--- config.mk ---
export PLATFORM = ihp-sg13g2
export DESIGN_NAME = sobel_frame_sequencer
export DESIGN_NICKNAME = d
export VERILOG_FILES = /design/src/rtl/sobel_seq_pkg.sv /design/src/rtl/sobel_pos_counter.sv /design/src/rtl/sobel_frame_sequencer.sv
export SDC_FILE = /design/constraint.sdc
export NUM_CORES = 1
export LEC_CHECK = 0
export BUFFER_PORTS_ARGS = -buffer_cell sg13g2_buf_2
export CORE_ASPECT_RATIO = 1.2
export CORE_MARGIN = 24
export CORE_UTILIZATION = 51
export CTS_CLUSTER_SIZE = 5
export DETAILED_ROUTE_END_ITERATION = 7
export GPL_TIMING_DRIVEN = 0
export PLACE_DENSITY = 0.74
export SETUP_SLACK_MARGIN = 0.4
export SYNTH_ARGS = -nofsm -noshare
export SYNTH_HDL_FRONTEND = slang
export SYNTH_SLANG_ARGS = --single-unit
--- constraint.sdc ---
create_clock -name clk -period 1.8 [get_ports clk]
set_input_delay 0.09 -clock clk [delete_from_list [all_inputs] [get_ports clk]]
set_output_delay 0.09 -clock clk [all_outputs]
set_load 0.05 [all_outputs]
--- src/rtl/sobel_seq_pkg.sv ---
// Shared types and default geometry for the Sobel frame sequencer.
package sobel_seq_pkg;

    typedef enum logic [1:0] {
        IDLE,
        PRIME,
        RUN,
        DRAIN
    } seq_state_t;

    localparam int ROW_LOOP_DEF = 3;
    localparam int DIMWIDTH_DEF = 16;

endpackage

--- src/rtl/sobel_pos_counter.sv ---
// Column/row position of the current input beat within a frame.
// The frame geometry is captured on load so the config ports may change mid-frame.
module sobel_pos_counter
    import sobel_seq_pkg::*;
#(
    parameter int DIMWIDTH = DIMWIDTH_DEF
) (
    input  logic                clk,
    input  logic                rst_i,
    input  logic                load_i,
    input  logic                inc_i,
    input  logic [DIMWIDTH-1:0] width_i,
    input  logic [DIMWIDTH-1:0] height_i,
    output logic [DIMWIDTH-1:0] row_o,
    output logic                row_end_o,
    output logic                frame_end_o
);

    logic [DIMWIDTH-1:0] width_q, width_d;
    logic [DIMWIDTH-1:0] height_q, height_d;
    logic [DIMWIDTH-1:0] col_q, col_d;
    logic [DIMWIDTH-1:0] row_q, row_d;

    assign row_end_o   = (col_q == width_q - 1'b1);
    assign frame_end_o = row_end_o && (row_q == height_q - 1'b1);
    assign row_o       = row_q;

    // Rows never wrap: the sequencer leaves RUN on the frame-end beat.
    always_comb begin
        width_d  = width_q;
        height_d = height_q;
        col_d    = col_q;
        row_d    = row_q;
        if (load_i) begin
            width_d  = width_i;
            height_d = height_i;
            col_d    = '0;
            row_d    = '0;
        end else if (inc_i) begin
            if (row_end_o) begin
                col_d = '0;
                row_d = row_q + 1'b1;
            end else begin
                col_d = col_q + 1'b1;
            end
        end
    end

    always_ff @(posedge clk or posedge rst_i) begin
        if (rst_i) begin
            width_q  <= '0;
            height_q <= '0;
            col_q    <= '0;
            row_q    <= '0;
        end else begin
            width_q  <= width_d;
            height_q <= height_d;
            col_q    <= col_d;
            row_q    <= row_d;
        end
    end

endmodule

--- src/rtl/sobel_frame_sequencer.sv ---
// Frame controller for the Sobel pipeline: counts beats, tags window beats,
// suppresses results while line buffers prime, then waits for the output stage to drain.
module sobel_frame_sequencer
    import sobel_seq_pkg::*;
#(
    parameter int PIXEL         = 3,
    parameter int ROW_LOOP      = ROW_LOOP_DEF,
    parameter int DIMWIDTH      = DIMWIDTH_DEF,
    parameter int DRAIN_TIMEOUT = 1024
) (
    input  logic                clk,
    input  logic                ARESET,
    input  logic [DIMWIDTH-1:0] cfg_width,
    input  logic [DIMWIDTH-1:0] cfg_height,
    input  logic                start,
    output logic                active,
    output logic                done,
    output logic                err,
    input  logic                s_strobe,
    output logic                s_busy,
    output logic                win_strobe,
    input  logic                win_busy,
    output logic                win_emit,
    output logic                win_tlast,
    output logic                lb_rotate,
    input  logic                mon_strobe,
    input  logic                mon_busy,
    input  logic                mon_tlast
);

    localparam int DCW = (DRAIN_TIMEOUT > 2) ? $clog2(DRAIN_TIMEOUT) : 1;
    localparam logic [DCW-1:0]      DRAIN_LAST     = DCW'(DRAIN_TIMEOUT - 1);
    localparam logic [DIMWIDTH-1:0] PRIME_LAST_ROW = DIMWIDTH'(ROW_LOOP - 2);
    localparam logic [DIMWIDTH-1:0] MIN_HEIGHT     = DIMWIDTH'(ROW_LOOP);

    // Beats, not pixels, are the counted unit; nothing elaborates for legal parameters.
    if (PIXEL < 1 || ROW_LOOP < 2) begin : g_param_guard
    end

    seq_state_t          state_q, state_d;
    logic                active_q, active_d;
    logic                done_q, done_d;
    logic                err_q, err_d;
    logic [DCW-1:0]      drain_cnt_q, drain_cnt_d;
    logic                win_strobe_q, win_strobe_d;
    logic                win_emit_q, win_emit_d;
    logic                win_tlast_q, win_tlast_d;
    logic                lb_rotate_q, lb_rotate_d;

    logic                xfer;
    logic                cnt_load;
    logic                cfg_bad;
    logic                row_end;
    logic                frame_end;
    logic [DIMWIDTH-1:0] row;

    assign s_busy  = !(state_q == PRIME || state_q == RUN) || (win_strobe_q && win_busy);
    assign xfer    = s_strobe && !s_busy;
    assign cfg_bad = (cfg_width == '0) || (cfg_height < MIN_HEIGHT);

    sobel_pos_counter #(
        .DIMWIDTH(DIMWIDTH)
    ) u_pos (
        .clk        (clk),
        .rst_i      (ARESET),
        .load_i     (cnt_load),
        .inc_i      (xfer),
        .width_i    (cfg_width),
        .height_i   (cfg_height),
        .row_o      (row),
        .row_end_o  (row_end),
        .frame_end_o(frame_end)
    );

    always_comb begin
        state_d     = state_q;
        active_d    = active_q;
        done_d      = 1'b0;
        err_d       = 1'b0;
        drain_cnt_d = drain_cnt_q;
        cnt_load    = 1'b0;
        case (state_q)
            IDLE: begin
                if (start) begin
                    cnt_load = 1'b1;
                    if (cfg_bad) begin
                        err_d = 1'b1;
                    end else begin
                        active_d = 1'b1;
                        state_d  = PRIME;
                    end
                end
            end
            PRIME: begin
                if (xfer && row_end && row == PRIME_LAST_ROW) begin
                    state_d = RUN;
                end
            end
            RUN: begin
                if (xfer && frame_end) begin
                    state_d     = DRAIN;
                    drain_cnt_d = '0;
                end
            end
            DRAIN: begin
                drain_cnt_d = drain_cnt_q + 1'b1;
                // A drain completion wins over a timeout landing on the same cycle.
                if (mon_strobe && !mon_busy && mon_tlast) begin
                    done_d   = 1'b1;
                    active_d = 1'b0;
                    state_d  = IDLE;
                end else if (drain_cnt_q == DRAIN_LAST) begin
                    err_d    = 1'b1;
                    active_d = 1'b0;
                    state_d  = IDLE;
                end
            end
            default: state_d = IDLE;
        endcase
    end

    // Window beat register: load on transfer, hold while stalled, clear once taken.
    always_comb begin
        win_strobe_d = win_strobe_q;
        win_emit_d   = win_emit_q;
        win_tlast_d  = win_tlast_q;
        lb_rotate_d  = lb_rotate_q;
        if (xfer) begin
            win_strobe_d = 1'b1;
            lb_rotate_d  = row_end;
            win_emit_d   = (state_q == RUN);
            win_tlast_d  = frame_end;
        end else if (!win_busy) begin
            win_strobe_d = 1'b0;
            lb_rotate_d  = 1'b0;
            win_emit_d   = 1'b0;
            win_tlast_d  = 1'b0;
        end
    end

    always_ff @(posedge clk or posedge ARESET) begin
        if (ARESET) begin
            state_q      <= IDLE;
            active_q     <= 1'b0;
            done_q       <= 1'b0;
            err_q        <= 1'b0;
            drain_cnt_q  <= '0;
            win_strobe_q <= 1'b0;
            win_emit_q   <= 1'b0;
            win_tlast_q  <= 1'b0;
            lb_rotate_q  <= 1'b0;
        end else begin
            state_q      <= state_d;
            active_q     <= active_d;
            done_q       <= done_d;
            err_q        <= err_d;
            drain_cnt_q  <= drain_cnt_d;
            win_strobe_q <= win_strobe_d;
            win_emit_q   <= win_emit_d;
            win_tlast_q  <= win_tlast_d;
            lb_rotate_q  <= lb_rotate_d;
        end
    end

    assign active     = active_q;
    assign done       = done_q;
    assign err        = err_q;
    assign win_strobe = win_strobe_q;
    assign win_emit   = win_emit_q;
    assign win_tlast  = win_tlast_q;
    assign lb_rotate  = lb_rotate_q;

endmodule

Word level (Yosys, flattened, before mapping):

Index checks and enable logic that the tools add are counted.
Widths: inputs -> output; s select.

* output and inout bits: 8
* flip-flop bits (word level): 83
* input port bits: 40
* word-level logic and storage cells: 90

* eq/ne operators: 13
* magnitude comparators: 1
* reduce and logical (&&, ||, !) cells: 24
* add/subtract/negate cells: 5
* multiplexer cells: 34

Operators by type and width (number)
* $mux 16: 6
* $add 16x1->16 const B: 2
* $eq 16x16->1: 2
* $sub 16x1->16 const B: 2
* $pmux 10 s2: 1
* $mux 1: 17
* $eq 16x1->1 const B: 1
* $logic_not 16->1: 1
* $lt 16x2->1 const B: 1
* $mux 2: 6
* $add 10x1->10 const B: 1
* $eq 10x10->1 const B: 1
* $mux 10: 1
* $logic_and 1x1->1: 8
* $pmux 2 s4: 1
* $reduce_bool 2->1: 4
* $ne 2x1->1 const B: 3
* $reduce_and 5->1: 1
* $eq 2x2->1 const B: 2
* $ne 2x2->1 const B: 2
* $pmux 1 s2: 2
* $reduce_and 2->1: 2
* $reduce_and 4->1: 1
* $logic_not 1->1: 3
* 4 further kinds: 6

Longest topological paths before layout:

Gate-level depths: netlist of run 1.

* depth in word-level cells: 10
* gate-level depth with buffers: 11
* depth with buffers taken out: 7

Hierarchy:

Synthesis of run 1 repeated with hierarchy kept, for this count alone.

* cells, all modules: 527
* area total of the unflattened synthesis: 8868.6 um^2

By module, submodules not included
* sobel_pos_counter: sequential area each 3135.3 um^2, cells an instance 398, area an instance 6867.3 um^2, instances 1
* sobel_frame_sequencer: sequential area each 930.8 um^2, cells an instance 129, area an instance 2001.3 um^2, instances 1

Worst setup path after synthesis of run 1:

OpenSTA, ideal clock, no wires.

* kind: register -> register
* start point: reg u_pos.width_q[1]
* end point: reg u_pos.row_q[8], in the netlist u_pos.row_o[8]
* required time: 1678 ps
* path buffers: 3
* stages on the path, launching flop included: 11
* arrival: 1563 ps
* period minus slack after synthesis: 1685 ps
* setup slack: 115 ps
* library setup time: 122 ps
* cell sequence: dfrbpq_1 > buf_8 > or4_1 > buf_4 > or4_1 > or4_1 > nand4_1 > nand3_1 > buf_4 > nor4_1 > mux2_1

* longest elaborated chain between the ends: 4

RTL lines
* start: declaration: line sobel_pos_counter.sv:19 `logic [DIMWIDTH-1:0] width_q, width_d;`
* start signal: assignment: line sobel_pos_counter.sv:56 `width_q <= width_d;`
* $sub 16x1->16: line sobel_pos_counter.sv:24 `assign row_end_o = (col_q == width_q - 1'b1);`
* $eq 16x16->1: line sobel_pos_counter.sv:24
* $reduce_bool 2->1 (no source line)
* $reduce_and 2->1 (no source line)
* end signal: assignment: line sobel_pos_counter.sv:59 `row_q <= row_d;`
* end: declaration: line sobel_pos_counter.sv:22 `logic [DIMWIDTH-1:0] row_q, row_d;`

Every way passes these cells.
A chain may end at the register's enable or synchronous reset.

Worst setup path in the final report of run 1:

* start point: reg u_pos.width_q[2]
* end point: reg u_pos.row_q[2], in the netlist u_pos.row_o[2]

The elaborated chain is that of the path after synthesis.

==> tab_implementation.tex, run 1 <==
\begin{tabular}{lr}
\hline
Metric & Value \\
\hline
\multicolumn{2}{l}{\textbf{Timing}} \\
Max Slew Vio Count & 0 \\
Max-fanout violation count & 1 \\
Share of the clock period used by the worst path after layout & 107\% \\
Highest achievable clock rate & 518 MHz \\
Transition time of the tightest slew-check pin & 291 ps \\
Final hold viol count & 0 \\
\# setup viols final & 28 \\
Final-layout worst hold slack & 79.0 ps \\
Setup repair after global routing missed its margin & yes \\
Shortest clock period the worst path allows after layout & 1930 ps \\
Post-Route Setup TNS & -2010 ps \\
Least setup slack across all paths after layout & -132 ps \\
Post-Route Skew & 6.14 ps \\
Headroom to the max-slew limit & approximately nine tenths \\
\multicolumn{2}{l}{\textbf{Detailed routing}} \\
Post-Route WL & between 20000 and 25000 um \\
Initial DRT Pass Iterations & 5 \\
DR WL/cell & 27.2 um \\
Sum of Metal3 wire segment lengths after detailed routing & between 8000 and 9000 um \\
Iteration-0 DRC count of the detailed router & 426 \\
DRC & 0 \\
Metal4 WL post-DR & 1520 um \\
Via count & 5295 \\
Via-to-Cell Ratio & $\sim$6.6 \\
Detail Route Antenna Nets & 0 \\
Routed length on Metal2 & 12000 um \\
\multicolumn{2}{l}{\textbf{Global routing}} \\
Number of global-route vias before repair & 4929 \\
Overflow after GRT & 0 \\
Initial antenna violation count & 0 \\
Pin count of the biggest net entering global routing & 17 \\
GRT Total Usage & under 10\% \\
Global-route wire length before repair & 33500 um \\
\multicolumn{2}{l}{\textbf{Synth}} \\
Sequential fraction of the synthesis area & 42.2\% \\
Post-synthesis cell type count & 33 \\
Post-Syn Instances & 606 \\
Top cell type by total area after synthesis & dfrbpq\_1 \\
Post-Synthesis Net Count & 646 \\
Area of the mapped netlist & 0.00965 mm\^{}2 \\
Area share of the largest cell type after synthesis & 42.2\% \\
Number of storage elements in the synthesis netlist & 83 \\
Synth top cells by count & dfrbpq\_1 (83), mux2\_1 (59), nand2\_1 (46) \\
Leading cell type by number of instances after synthesis & dfrbpq\_1 \\
Main flop type after synthesis & dfrbpq\_1 \\
Synth warn & 1 \\
Top cells by area, synth & dfrbpq\_1 (42\%), mux2\_1 (11\%), nor3\_1 (3.6\%), o21ai\_1 (3.5\%), nand2\_1 (3.5\%) \\
Synthesized area divided by synthesized cell count & approximately 16 um\^{}2 \\
\multicolumn{2}{l}{\textbf{Floorplanning}} \\
Core Region & roughly 0.018 mm\^{}2 \\
Inserted tap cell count & 0 \\
Total die area & 0.0345 mm\^{}2 \\
Die height & 199 um \\
Die X-Extent & between 150 and 200 um \\
I/O Pins & 48 \\
FP Rows & 39 \\
Starting utilization of the core area & between 50\% and 60\% \\
\multicolumn{2}{l}{\textbf{Clocking}} \\
Clock Pin Slew Worst Setup and Hold Paths & 30 ps \\
Clock tree from TritonCTS & done \\
Total clock buffers created by CTS & 17 \\
Maximum buffer depth of the clock tree & 2 \\
Master cell of the clock root buffer & buf\_8 \\
Clock Latency Late Sink & about 300 ps \\
TritonCTS Sinks & 83 \\
Number of levels in the clock H-tree & 4 \\
\multicolumn{2}{l}{\textbf{Cells and area}} \\
Final design utilization & approximately two thirds \\
Layout net count & around 830 \\
Area used by multi-input combinational logic & 0.00513 mm\^{}2 \\
FF/Latch Area & approximately 0.0041 mm\^{}2 \\
Number of fillers in the final layout & 833 \\
Count of placed standard cells in the final layout, fillers left out & 798 \\
Antenna cell count & 0 \\
Fraction of final layout cells with drive strength greater than 1 & 19.5\% \\
Post-route design area & 0.0126 mm\^{}2 \\
Layout overhead on the synthesized area & 30.8\% \\
\multicolumn{2}{l}{\textbf{Place}} \\
Cell area after placement & 0.0104 mm\^{}2 \\
Pre-CTS WS & -460 ps \\
Count of buffers from port buffering & 47 \\
Placed wire-length estimate after detailed placement & 15500 um \\
Placed insts & 693 \\
Placer's final routability congestion estimate & 0.517 \\
\multicolumn{2}{l}{\textbf{Power and ir drop}} \\
Power per Cell Area & 436 mW/mm\^{}2 \\
Total Power & 5.50 mW \\
Worst-case vdd ir drop & 12.9 mV \\
Reported leakage power & 472 nW \\
\multicolumn{2}{l}{\textbf{Worst setup path}} \\
Worst EP arrival & 2110 ps \\
Capturing element type of the critical path & flip-flop \\
Critical path required time & between 1500 and 2000 ps \\
Largest stage delay on the critical path & 220 ps \\
Series of cell instances along the critical path & buf\_8 > or4\_1 > buf\_8 > or4\_1 > or4\_1 > nand4\_1 > buf\_4 > and3\_1 > buf\_8 > buf\_2 > and4\_1 > mux2\_1 \\
Dominant delay contributor by cell family on the critical path & simple AND/OR/NAND/NOR gates \\
Slowest cell on the critical path & or4\_1 \\
Critical Path Fanout Max & 5 \\
Crit path buffers/inverters & 5 \\
Class of the most critical setup path & reg2reg \\
Type of element launching the critical path & flip-flop \\
\multicolumn{2}{l}{\textbf{Hold path}} \\
Class of the tightest hold or removal check & in2reg \\
\multicolumn{2}{l}{\textbf{Job}} \\
Max capacitance violation total & 0 \\
\multicolumn{2}{l}{\textbf{Outcome}} \\
Outcome & finished, violations left \\
Failing checks & max-fanout violations, negative setup slack \\
\hline
\end{tabular}
[cell families after synthesis]
group / synth area share [%]
multiplexers: 11.1
buffers and inverters: 6.49
AND/OR/NAND/NOR: 27.5
AO/OA/AOI/OAI: 8.05
flip-flops: 42.2
XOR/XNOR: 4.67
[path summary, 6_finish.rpt]
check                      cells past startpoint                          end                         start  slack [ps]
hold / removal                                 5       state_q[0]$_DFFE_PP0P_                         start          80
max in group asynchronous                      5  u_pos.row_o[10]$_DFFE_PP0P_                        ARESET        1020
setup / recovery                              12   u_pos.row_o[2]$_DFFE_PP0P_  u_pos.width_q[2]$_DFFE_PP0P_        -130
setup reg to reg                              12   u_pos.row_o[2]$_DFFE_PP0P_  u_pos.width_q[2]$_DFFE_PP0P_        -130
hold reg to reg                                2           active$_DFFE_PP0P_            active$_DFFE_PP0P_         300
min in group asynchronous                      3       win_strobe$_DFFE_PP0P_                        ARESET         130
[area by class of cell]
type / instances / share of cell area (%)
plain buffers: 55 / 4.47
inverters: 25 / 1.09
multi-input cells: 443 / 40.7
repair buffers: 162 / 15.0
clock inverters: 13 / 0.561
clock buffers: 17 / 5.94
flip-flops and latches: 83 / 32.3
[cell usage in the layout (no fill, tap or decap), types with 19 or more instances in the layout]
master,n
inv_1,37
nand3_1,24
mux2_1,59
xor2_1,20
buf_2,76
nor3_2,19
nor2_1,38
dlygate4sd3_1,36
nand4_1,21
o21ai_1,37
nand2_1,45
buf_1,76
buf_16,19
dfrbpq_1,81
nor3_1,21
[report_power, final]
| group | switching, mW | internal [mW] | total (mW) |
|---|---|---|---|
| Sequential | 0.0891 | 2.68 | 2.77 |
| Combinational | 0.361 | 0.392 | 0.753 |
| Clock | 0.624 | 1.35 | 1.98 |
[state kept, by name, indices dropped and copies added (netlist names)]
name / cells
active: 1
win_strobe: 1
state_q: 2
err: 1
done: 1
u_pos.row_o: 16
u_pos.height_q: 16
win_tlast: 1
drain_cnt_q: 10
u_pos.width_q: 16
lb_rotate: 1
u_pos.col_q: 16
win_emit: 1
[metal layers]
layer   vias up  track usage, %  share of wire (%)
Metal5        -               0                  0
Metal1     2583               -                  -
Metal2     2435            23.3                 55
Metal3      277            11.2                 38
Metal4        0           0.417                7.0
[worst reg2reg max path, delay by kind of cell (launching register included)]
family	cells	stage delay [ps]
flip-flops	1	180
buffers and inverters	5	460
multiplexers	1	160
AND/OR/NAND/NOR	6	1010
[what timing repair did]
| action | 4_1_cts | 5_1_grt |
|---|---|---|
| endpoints found under the hold margin | 36 | 0 |
| resized for setup | 54 | 27 |
| hold buffers | 36 | 0 |
| setup endpoints to repair | 78 | 72 |
| cloned | 0 | 0 |
| pin swaps | 34 | 18 |
| setup buffers | 29 | 10 |
Note: power is estimated with default switching activity, not from simulation.
==> run 2: changes to the inputs <==
--- a/config.mk
+++ b/config.mk
@@ -8,11 +8,10 @@
 export BUFFER_PORTS_ARGS = -buffer_cell sg13g2_buf_2
 export CORE_ASPECT_RATIO = 1.2
 export CORE_MARGIN = 24
-export CORE_UTILIZATION = 51
+export CORE_UTILIZATION = 35
 export CTS_CLUSTER_SIZE = 5
 export DETAILED_ROUTE_END_ITERATION = 7
 export GPL_TIMING_DRIVEN = 0
-export PLACE_DENSITY = 0.74
 export SETUP_SLACK_MARGIN = 0.4
 export SYNTH_ARGS = -nofsm -noshare
 export SYNTH_HDL_FRONTEND = slang
==> tab_implementation.tex, run 2 (same netlist as run 1, synthesis figures left out) <==
\begin{tabular}{lr}
\hline
Metric & Value \\
\hline
\multicolumn{2}{l}{\textbf{Cells and area}} \\
Count of placed standard cells in the final layout, fillers left out & a little under 800 \\
Fraction of final layout cells with drive strength greater than 1 & 18.8\% \\
Layout net count & about 820 \\
Post-route design area & 0.0125 mm\^{}2 \\
Leading cell types in the layout, fill and taps excluded & dfrbpq\_1 (82), buf\_1 (74), buf\_2 (73), mux2\_1 (59), nand2\_1 (45) \\
Most common library cell in the layout ignoring fill and taps & dfrbpq\_1 \\
Layout overhead on the synthesized area & 29.7\% \\
Antenna cell count & 0 \\
\multicolumn{2}{l}{\textbf{Global routing}} \\
Number of global-route vias before repair & 4767 \\
Global-route wire length before repair & 31700 um \\
Initial antenna violation count & 0 \\
GRT Total Usage & under 10\% \\
Pin count of the biggest net entering global routing & 17 \\
Overflow after GRT & 0 \\
\multicolumn{2}{l}{\textbf{Timing}} \\
Least setup slack across all paths after layout & -35.8 ps \\
Final hold viol count & 0 \\
Transition time of the tightest slew-check pin & about 290 ps \\
Highest achievable clock rate & between 500 and 600 MHz \\
Share of the clock period used by the worst path after layout & 102\% \\
Max Slew Vio Count & 0 \\
Shortest clock period the worst path allows after layout & 1840 ps \\
Headroom to the max-slew limit & 88.2\% \\
\# setup viols final & 14 \\
Setup repair after global routing missed its margin & yes \\
Max-fanout violation count & 1 \\
Post-Route Skew & 5.39 ps \\
Final-layout worst hold slack & 92.3 ps \\
\multicolumn{2}{l}{\textbf{Detailed routing}} \\
Detail Route Antenna Nets & 0 \\
Initial DRT Pass Iterations & 4 \\
Post-Route WL & slightly above 20000 um \\
DR WL/cell & about 26 um \\
Via-to-Cell Ratio & 6.16 \\
DRC & 0 \\
Iteration-0 DRC count of the detailed router & approximately 250 \\
Via count & 4857 \\
\multicolumn{2}{l}{\textbf{Worst setup path}} \\
Capturing element type of the critical path & flip-flop \\
Critical path required time & 1950 ps \\
Worst EP arrival & approximately 2000 ps \\
Class of the most critical setup path & reg2reg \\
Type of element launching the critical path & flip-flop \\
Critical Path Fanout Max & 5 \\
\multicolumn{2}{l}{\textbf{Floorplanning}} \\
I/O Pins & 48 \\
Total die area & $\sim$0.046 mm\^{}2 \\
FP Rows & 47 \\
Die X-Extent & 200 um \\
Starting utilization of the core area & 35.9\% \\
Die height & between 200 and 250 um \\
Core Region & 0.0269 mm\^{}2 \\
Inserted tap cell count & 0 \\
\multicolumn{2}{l}{\textbf{Hold path}} \\
Class of the tightest hold or removal check & in2reg \\
\multicolumn{2}{l}{\textbf{Job}} \\
Max capacitance violation total & 0 \\
\multicolumn{2}{l}{\textbf{Clocking}} \\
Clock Latency Late Sink & 300 ps \\
Clock Pin Slew Worst Setup and Hold Paths & 30 ps \\
Master cell of the clock root buffer & buf\_8 \\
Clock tree from TritonCTS & done \\
Total clock buffers created by CTS & 17 \\
Number of levels in the clock H-tree & 4 \\
Maximum buffer depth of the clock tree & 2 \\
TritonCTS Sinks & 83 \\
\multicolumn{2}{l}{\textbf{Power and ir drop}} \\
Worst-case vdd ir drop & approximately 3.7 mV \\
Reported leakage power & 987 nW \\
Power per Cell Area & 438 mW/mm\^{}2 \\
\multicolumn{2}{l}{\textbf{Outcome}} \\
Outcome & finished, violations left \\
Failing checks & max-fanout violations, negative setup slack \\
\multicolumn{2}{l}{\textbf{Place}} \\
Placed wire-length estimate after detailed placement & 15200 um \\
Count of buffers from port buffering & 47 \\
Placer's final routability congestion estimate & 0.526 \\
Placed insts & 692 \\
Cell area after placement & 0.0104 mm\^{}2 \\
\hline
\end{tabular}
run 2: power by group:
| group | total (mW) | internal, mW | switching (mW) |
|---|---|---|---|
| clock network | 1.98 | 1.35 | 0.628 |
| logic | 0.722 | 0.376 | 0.346 |
| registers | 2.77 | 2.68 | 0.0884 |
| total | 5.47 | 4.41 | 1.06 |
run 2: area by class of cell:
type / count / area (um^2)
repair buffers: 153 / 1780
clock inverters: 13 / 70.8
plain buffers: 55 / 568
clock buffers: 17 / 749
fillers: 1557 / 14400
inverters: 25 / 138
multi-input cells: 443 / 5130
flip-flops and latches: 83 / 4070
run 2: through the flow:
step	util (%)	worst slack [ps]	TNS (ps)	power, mW
global placement	37.7	-140	-1950	3.38
finish	46.6	-35.8	-340	5.47
CTS	46.0	-62.3	-711	5.48
detailed placement	38.8	-397	-7060	3.40
floorplan	-	183	0	3.23
global route	46.6	-123	-2810	5.66
run 2: critical path, cell delays in order (launching register included):
cell and delay [ps]:
dfrbpq_1 180, buf_8 80, or4_1 220, buf_8 90, or4_1 190, or4_1 170
nand4_1 110, and3_1 170, buf_8 80, buf_1 80, nand4_1 160, a221oi_1 150
run 2: per-layer routing:
layer / global-route usage, % / part of all wire [%] / vias to the layer above / wire (um)
Metal5: 0 / 0.096 / - / 20
Metal4: 0 / 3.6 / 3 / 751
Metal3: 8.99 / 41 / 102 / 8600
Metal2: 16.1 / 55 / 2190 / 11400
Metal1: - / - / 2562 / -
run 2: path summary, 6_finish.rpt:
path	cells past startpoint	start	endpoint	slack [ps]
min reg2reg	2	active$_DFFE_PP0P_	active$_DFFE_PP0P_	280
max in group asynchronous	6	ARESET	u_pos.height_q[3]$_DFFE_PP0P_	750
min	5	start	active$_DFFE_PP0P_	90
min in group asynchronous	3	ARESET	u_pos.row_o[8]$_DFFE_PP0P_	210
max	11	u_pos.width_q[2]$_DFFE_PP0P_	state_q[0]$_DFFE_PP0P_	-40
max reg2reg	11	u_pos.width_q[2]$_DFFE_PP0P_	state_q[0]$_DFFE_PP0P_	-40
run 2: repair_timing:
action / in CTS / in global routing
endpoints found under the setup margin: 78 / 77
endpoints found under the hold margin: 36 / 0
pin swaps: 33 / 18
setup buffers: 22 / 9
resized for setup: 51 / 20
hold buffers: 36 / 0
==> run 3: changes to the inputs <==
--- a/config.mk
+++ b/config.mk
@@ -5,14 +5,16 @@
 export SDC_FILE = /design/constraint.sdc
 export NUM_CORES = 1
 export LEC_CHECK = 0
-export BUFFER_PORTS_ARGS = -buffer_cell sg13g2_buf_2
 export CORE_ASPECT_RATIO = 1.2
 export CORE_MARGIN = 24
 export CORE_UTILIZATION = 35
 export CTS_CLUSTER_SIZE = 5
 export DETAILED_ROUTE_END_ITERATION = 7
+export DONT_BUFFER_PORTS = 1
 export GPL_TIMING_DRIVEN = 0
+export PLACE_DENSITY = 0.57
 export SETUP_SLACK_MARGIN = 0.4
+export SLEW_MARGIN = 5
 export SYNTH_ARGS = -nofsm -noshare
 export SYNTH_HDL_FRONTEND = slang
 export SYNTH_SLANG_ARGS = --single-unit
==> tab_implementation.tex, run 3 (same netlist as run 1, synthesis figures left out) <==
\begin{tabular}{lr}
\hline
Metric & Value \\
\hline
\multicolumn{2}{l}{\textbf{Worst setup path}} \\
Number of cells on the worst reg-to-reg path & 13 \\
Type of element launching the critical path & flip-flop \\
CP startpoint & u\_pos.width\_q[1]\$\_DFFE\_PP0P\_ \\
Worst reg2reg path startpoint & u\_pos.width\_q[1]\$\_DFFE\_PP0P\_ \\
Worst EP arrival & 2070 ps \\
Terminus of the critical flop-to-flop path & u\_pos.row\_o[6]\$\_DFFE\_PP0P\_ \\
Capturing instance or port of the critical path & u\_pos.row\_o[6]\$\_DFFE\_PP0P\_ \\
Capturing element type of the critical path & flip-flop \\
Critical path required time & 1980 ps \\
Class of the most critical setup path & reg2reg \\
Critical Path Fanout Max & 6 \\
Setup slack on the worst flop-to-flop path & -80 ps \\
\multicolumn{2}{l}{\textbf{Floorplanning}} \\
I/O Pins & 48 \\
Die height & about 230 um \\
Inserted tap cell count & 0 \\
FP Rows & between 40 and 50 \\
Die X-Extent & $\sim$200 um \\
Total die area & 0.0459 mm\^{}2 \\
Starting utilization of the core area & between 30\% and 40\% \\
Core Region & approximately 0.027 mm\^{}2 \\
\multicolumn{2}{l}{\textbf{Timing}} \\
Share of the clock period used by the worst path after layout & 105\% \\
Setup repair after global routing missed its margin & yes \\
\# setup viols final & 34 \\
Highest achievable clock rate & around 530 MHz \\
Max Slew Vio Count & 0 \\
Least setup slack across all paths after layout & -81.0 ps \\
Transition time of the tightest slew-check pin & 308 ps \\
Post-Route Setup TNS & -1370 ps \\
Shortest clock period the worst path allows after layout & $\sim$1900 ps \\
Post-Route Skew & just over 5 ps \\
Max-fanout violation count & 1 \\
Final hold viol count & 0 \\
Headroom to the max-slew limit & 87.7\% \\
\multicolumn{2}{l}{\textbf{Clocking}} \\
Total clock buffers created by CTS & 17 \\
TritonCTS Sinks & slightly above 80 \\
Clock Pin Slew Worst Setup and Hold Paths & 30 ps \\
Master cell of the clock root buffer & buf\_8 \\
Clock Latency Late Sink & roughly 300 ps \\
Clock tree from TritonCTS & done \\
Number of levels in the clock H-tree & 4 \\
Maximum buffer depth of the clock tree & 2 \\
\multicolumn{2}{l}{\textbf{Power and ir drop}} \\
Reported leakage power & roughly 1000 nW \\
Power per Cell Area & 448 mW/mm\^{}2 \\
Worst-case vdd ir drop & a little over 6 mV \\
Total Power & 5.49 mW \\
\multicolumn{2}{l}{\textbf{Outcome}} \\
Outcome & finished, violations left \\
Failing checks & max-fanout violations, negative setup slack \\
\multicolumn{2}{l}{\textbf{Detailed routing}} \\
DRC & 0 \\
Via-to-Cell Ratio & roughly 6.6 \\
Initial DRT Pass Iterations & 4 \\
Via count & 4948 \\
Post-Route WL & 22500 um \\
DR WL/cell & between 20 and 30 um \\
Routed length on Metal2 & approximately 13000 um \\
Detail Route Antenna Nets & 0 \\
Sum of Metal3 wire segment lengths after detailed routing & 9090 um \\
Metal4 WL post-DR & approximately 810 um \\
Iteration-0 DRC count of the detailed router & 242 \\
\multicolumn{2}{l}{\textbf{Hold path}} \\
Worst hold start & s\_strobe \\
Class of the tightest hold or removal check & in2reg \\
\multicolumn{2}{l}{\textbf{Global routing}} \\
GRT Total Usage & 6.66\% \\
Initial antenna violation count & 0 \\
Pin count of the biggest net entering global routing & 17 \\
Number of global-route vias before repair & 4903 \\
Overflow after GRT & 0 \\
Global-route wire length before repair & 34400 um \\
\multicolumn{2}{l}{\textbf{Cells and area}} \\
Leading cell types in the layout, fill and taps excluded & buf\_1 (82), dfrbpq\_1 (82), mux2\_1 (59), nand2\_1 (45), nor2\_1 (38) \\
FF/Latch Area & 0.00407 mm\^{}2 \\
Antenna cell count & 0 \\
Fraction of final layout cells with drive strength greater than 1 & 13.9\% \\
Number of fillers in the final layout & 1589 \\
Layout overhead on the synthesized area & 26.9\% \\
Area used by multi-input combinational logic & 0.00513 mm\^{}2 \\
Layout net count & between 700 and 800 \\
\multicolumn{2}{l}{\textbf{Place}} \\
Count of buffers from port buffering & 0 \\
Placed wire-length estimate after detailed placement & 16300 um \\
Placer's final routability congestion estimate & roughly 0.53 \\
Pre-CTS WS & -417 ps \\
\multicolumn{2}{l}{\textbf{Job}} \\
Max capacitance violation total & 0 \\
\hline
\end{tabular}
run 3: cell count changes in the layout (fill, tap and decap cells not counted):
cell	previous run	this run
buf_2	73	28
buf_1	74	82
and2_1	14	15
and2_2	1	0
buf_16	19	20
buf_4	10	11
buf_8	13	14
run 3: critical path, cell delays in order (launching register included):
cell	delay, ps
dfrbpq_1	180
buf_8	80
or4_1	220
buf_8	100
nor4_2	210
nand3_1	130
a22oi_1	140
buf_2	110
nand3_1	70
buf_4	100
buf_16	80
buf_1	70
nor3_2	100
mux2_1	180
run 3: how the worst min path moves through the flow:
stage	to	cells past startpoint
finish	u_pos.col_q[6]$_DFFE_PP0P_	4
floorplan	u_pos.height_q[8]$_DFFE_PP0P_	2
CTS	u_pos.col_q[13]$_DFFE_PP0P_	4
global route	u_pos.col_q[6]$_DFFE_PP0P_	4
global placement	u_pos.height_q[8]$_DFFE_PP0P_	2
detailed placement	u_pos.height_q[8]$_DFFE_PP0P_	2
run 3: routing by layer:
metal | GRT usage [%] | part of all wire (%) | vias to the layer above
Metal1 | - | - | 2503
Metal2 | 17.8 | 56 | 2318
Metal3 | 9.63 | 40 | 127
Metal4 | 0.0979 | 3.6 | 0
Metal5 | 0 | 0 | -
run 3: final cells by class:
cell class / instances / share of cell area (%)
Buffer: 55 / 4.73
Clock buffer: 17 / 6.12
Clock inverter: 13 / 0.578
Timing Repair Buffer: 119 / 12.3
Multi-Input combinational cell: 443 / 41.9
Sequential cell: 83 / 33.2
Inverter: 25 / 1.13
run 3: timing repair:
| action | 4_1_cts | 5_1_grt |
|---|---|---|
| pin swaps | 33 | 29 |
| cloned | 0 | 0 |
| setup buffers | 26 | 18 |
| resized for setup | 56 | 22 |
| hold buffers | 36 | 0 |
| endpoints found under the hold margin | 39 | 0 |
| setup endpoints to repair | 78 | 74 |
run 3: through the flow:
step / area, um^2 / util, % / hold slack, ps / cells
2_1_floorplan: 9700 / - / 186 / 606
3_3_place_gp: 9700 / 36.1 / 201 / 606
3_5_place_dp: 9980 / 37.2 / 204 / 645
4_1_cts: 12000 / 44.7 / 58.5 / 737
5_1_grt: 12200 / 45.6 / 64.3 / 755
6_report: 12200 / 45.6 / 58.7 / 755
run 3: power by group:
part	internal, mW	total, mW	switching [mW]
registers	2.68	2.78	0.101
clock network	1.35	2.00	0.648
logic	0.365	0.701	0.336
total	4.40	5.49	1.08
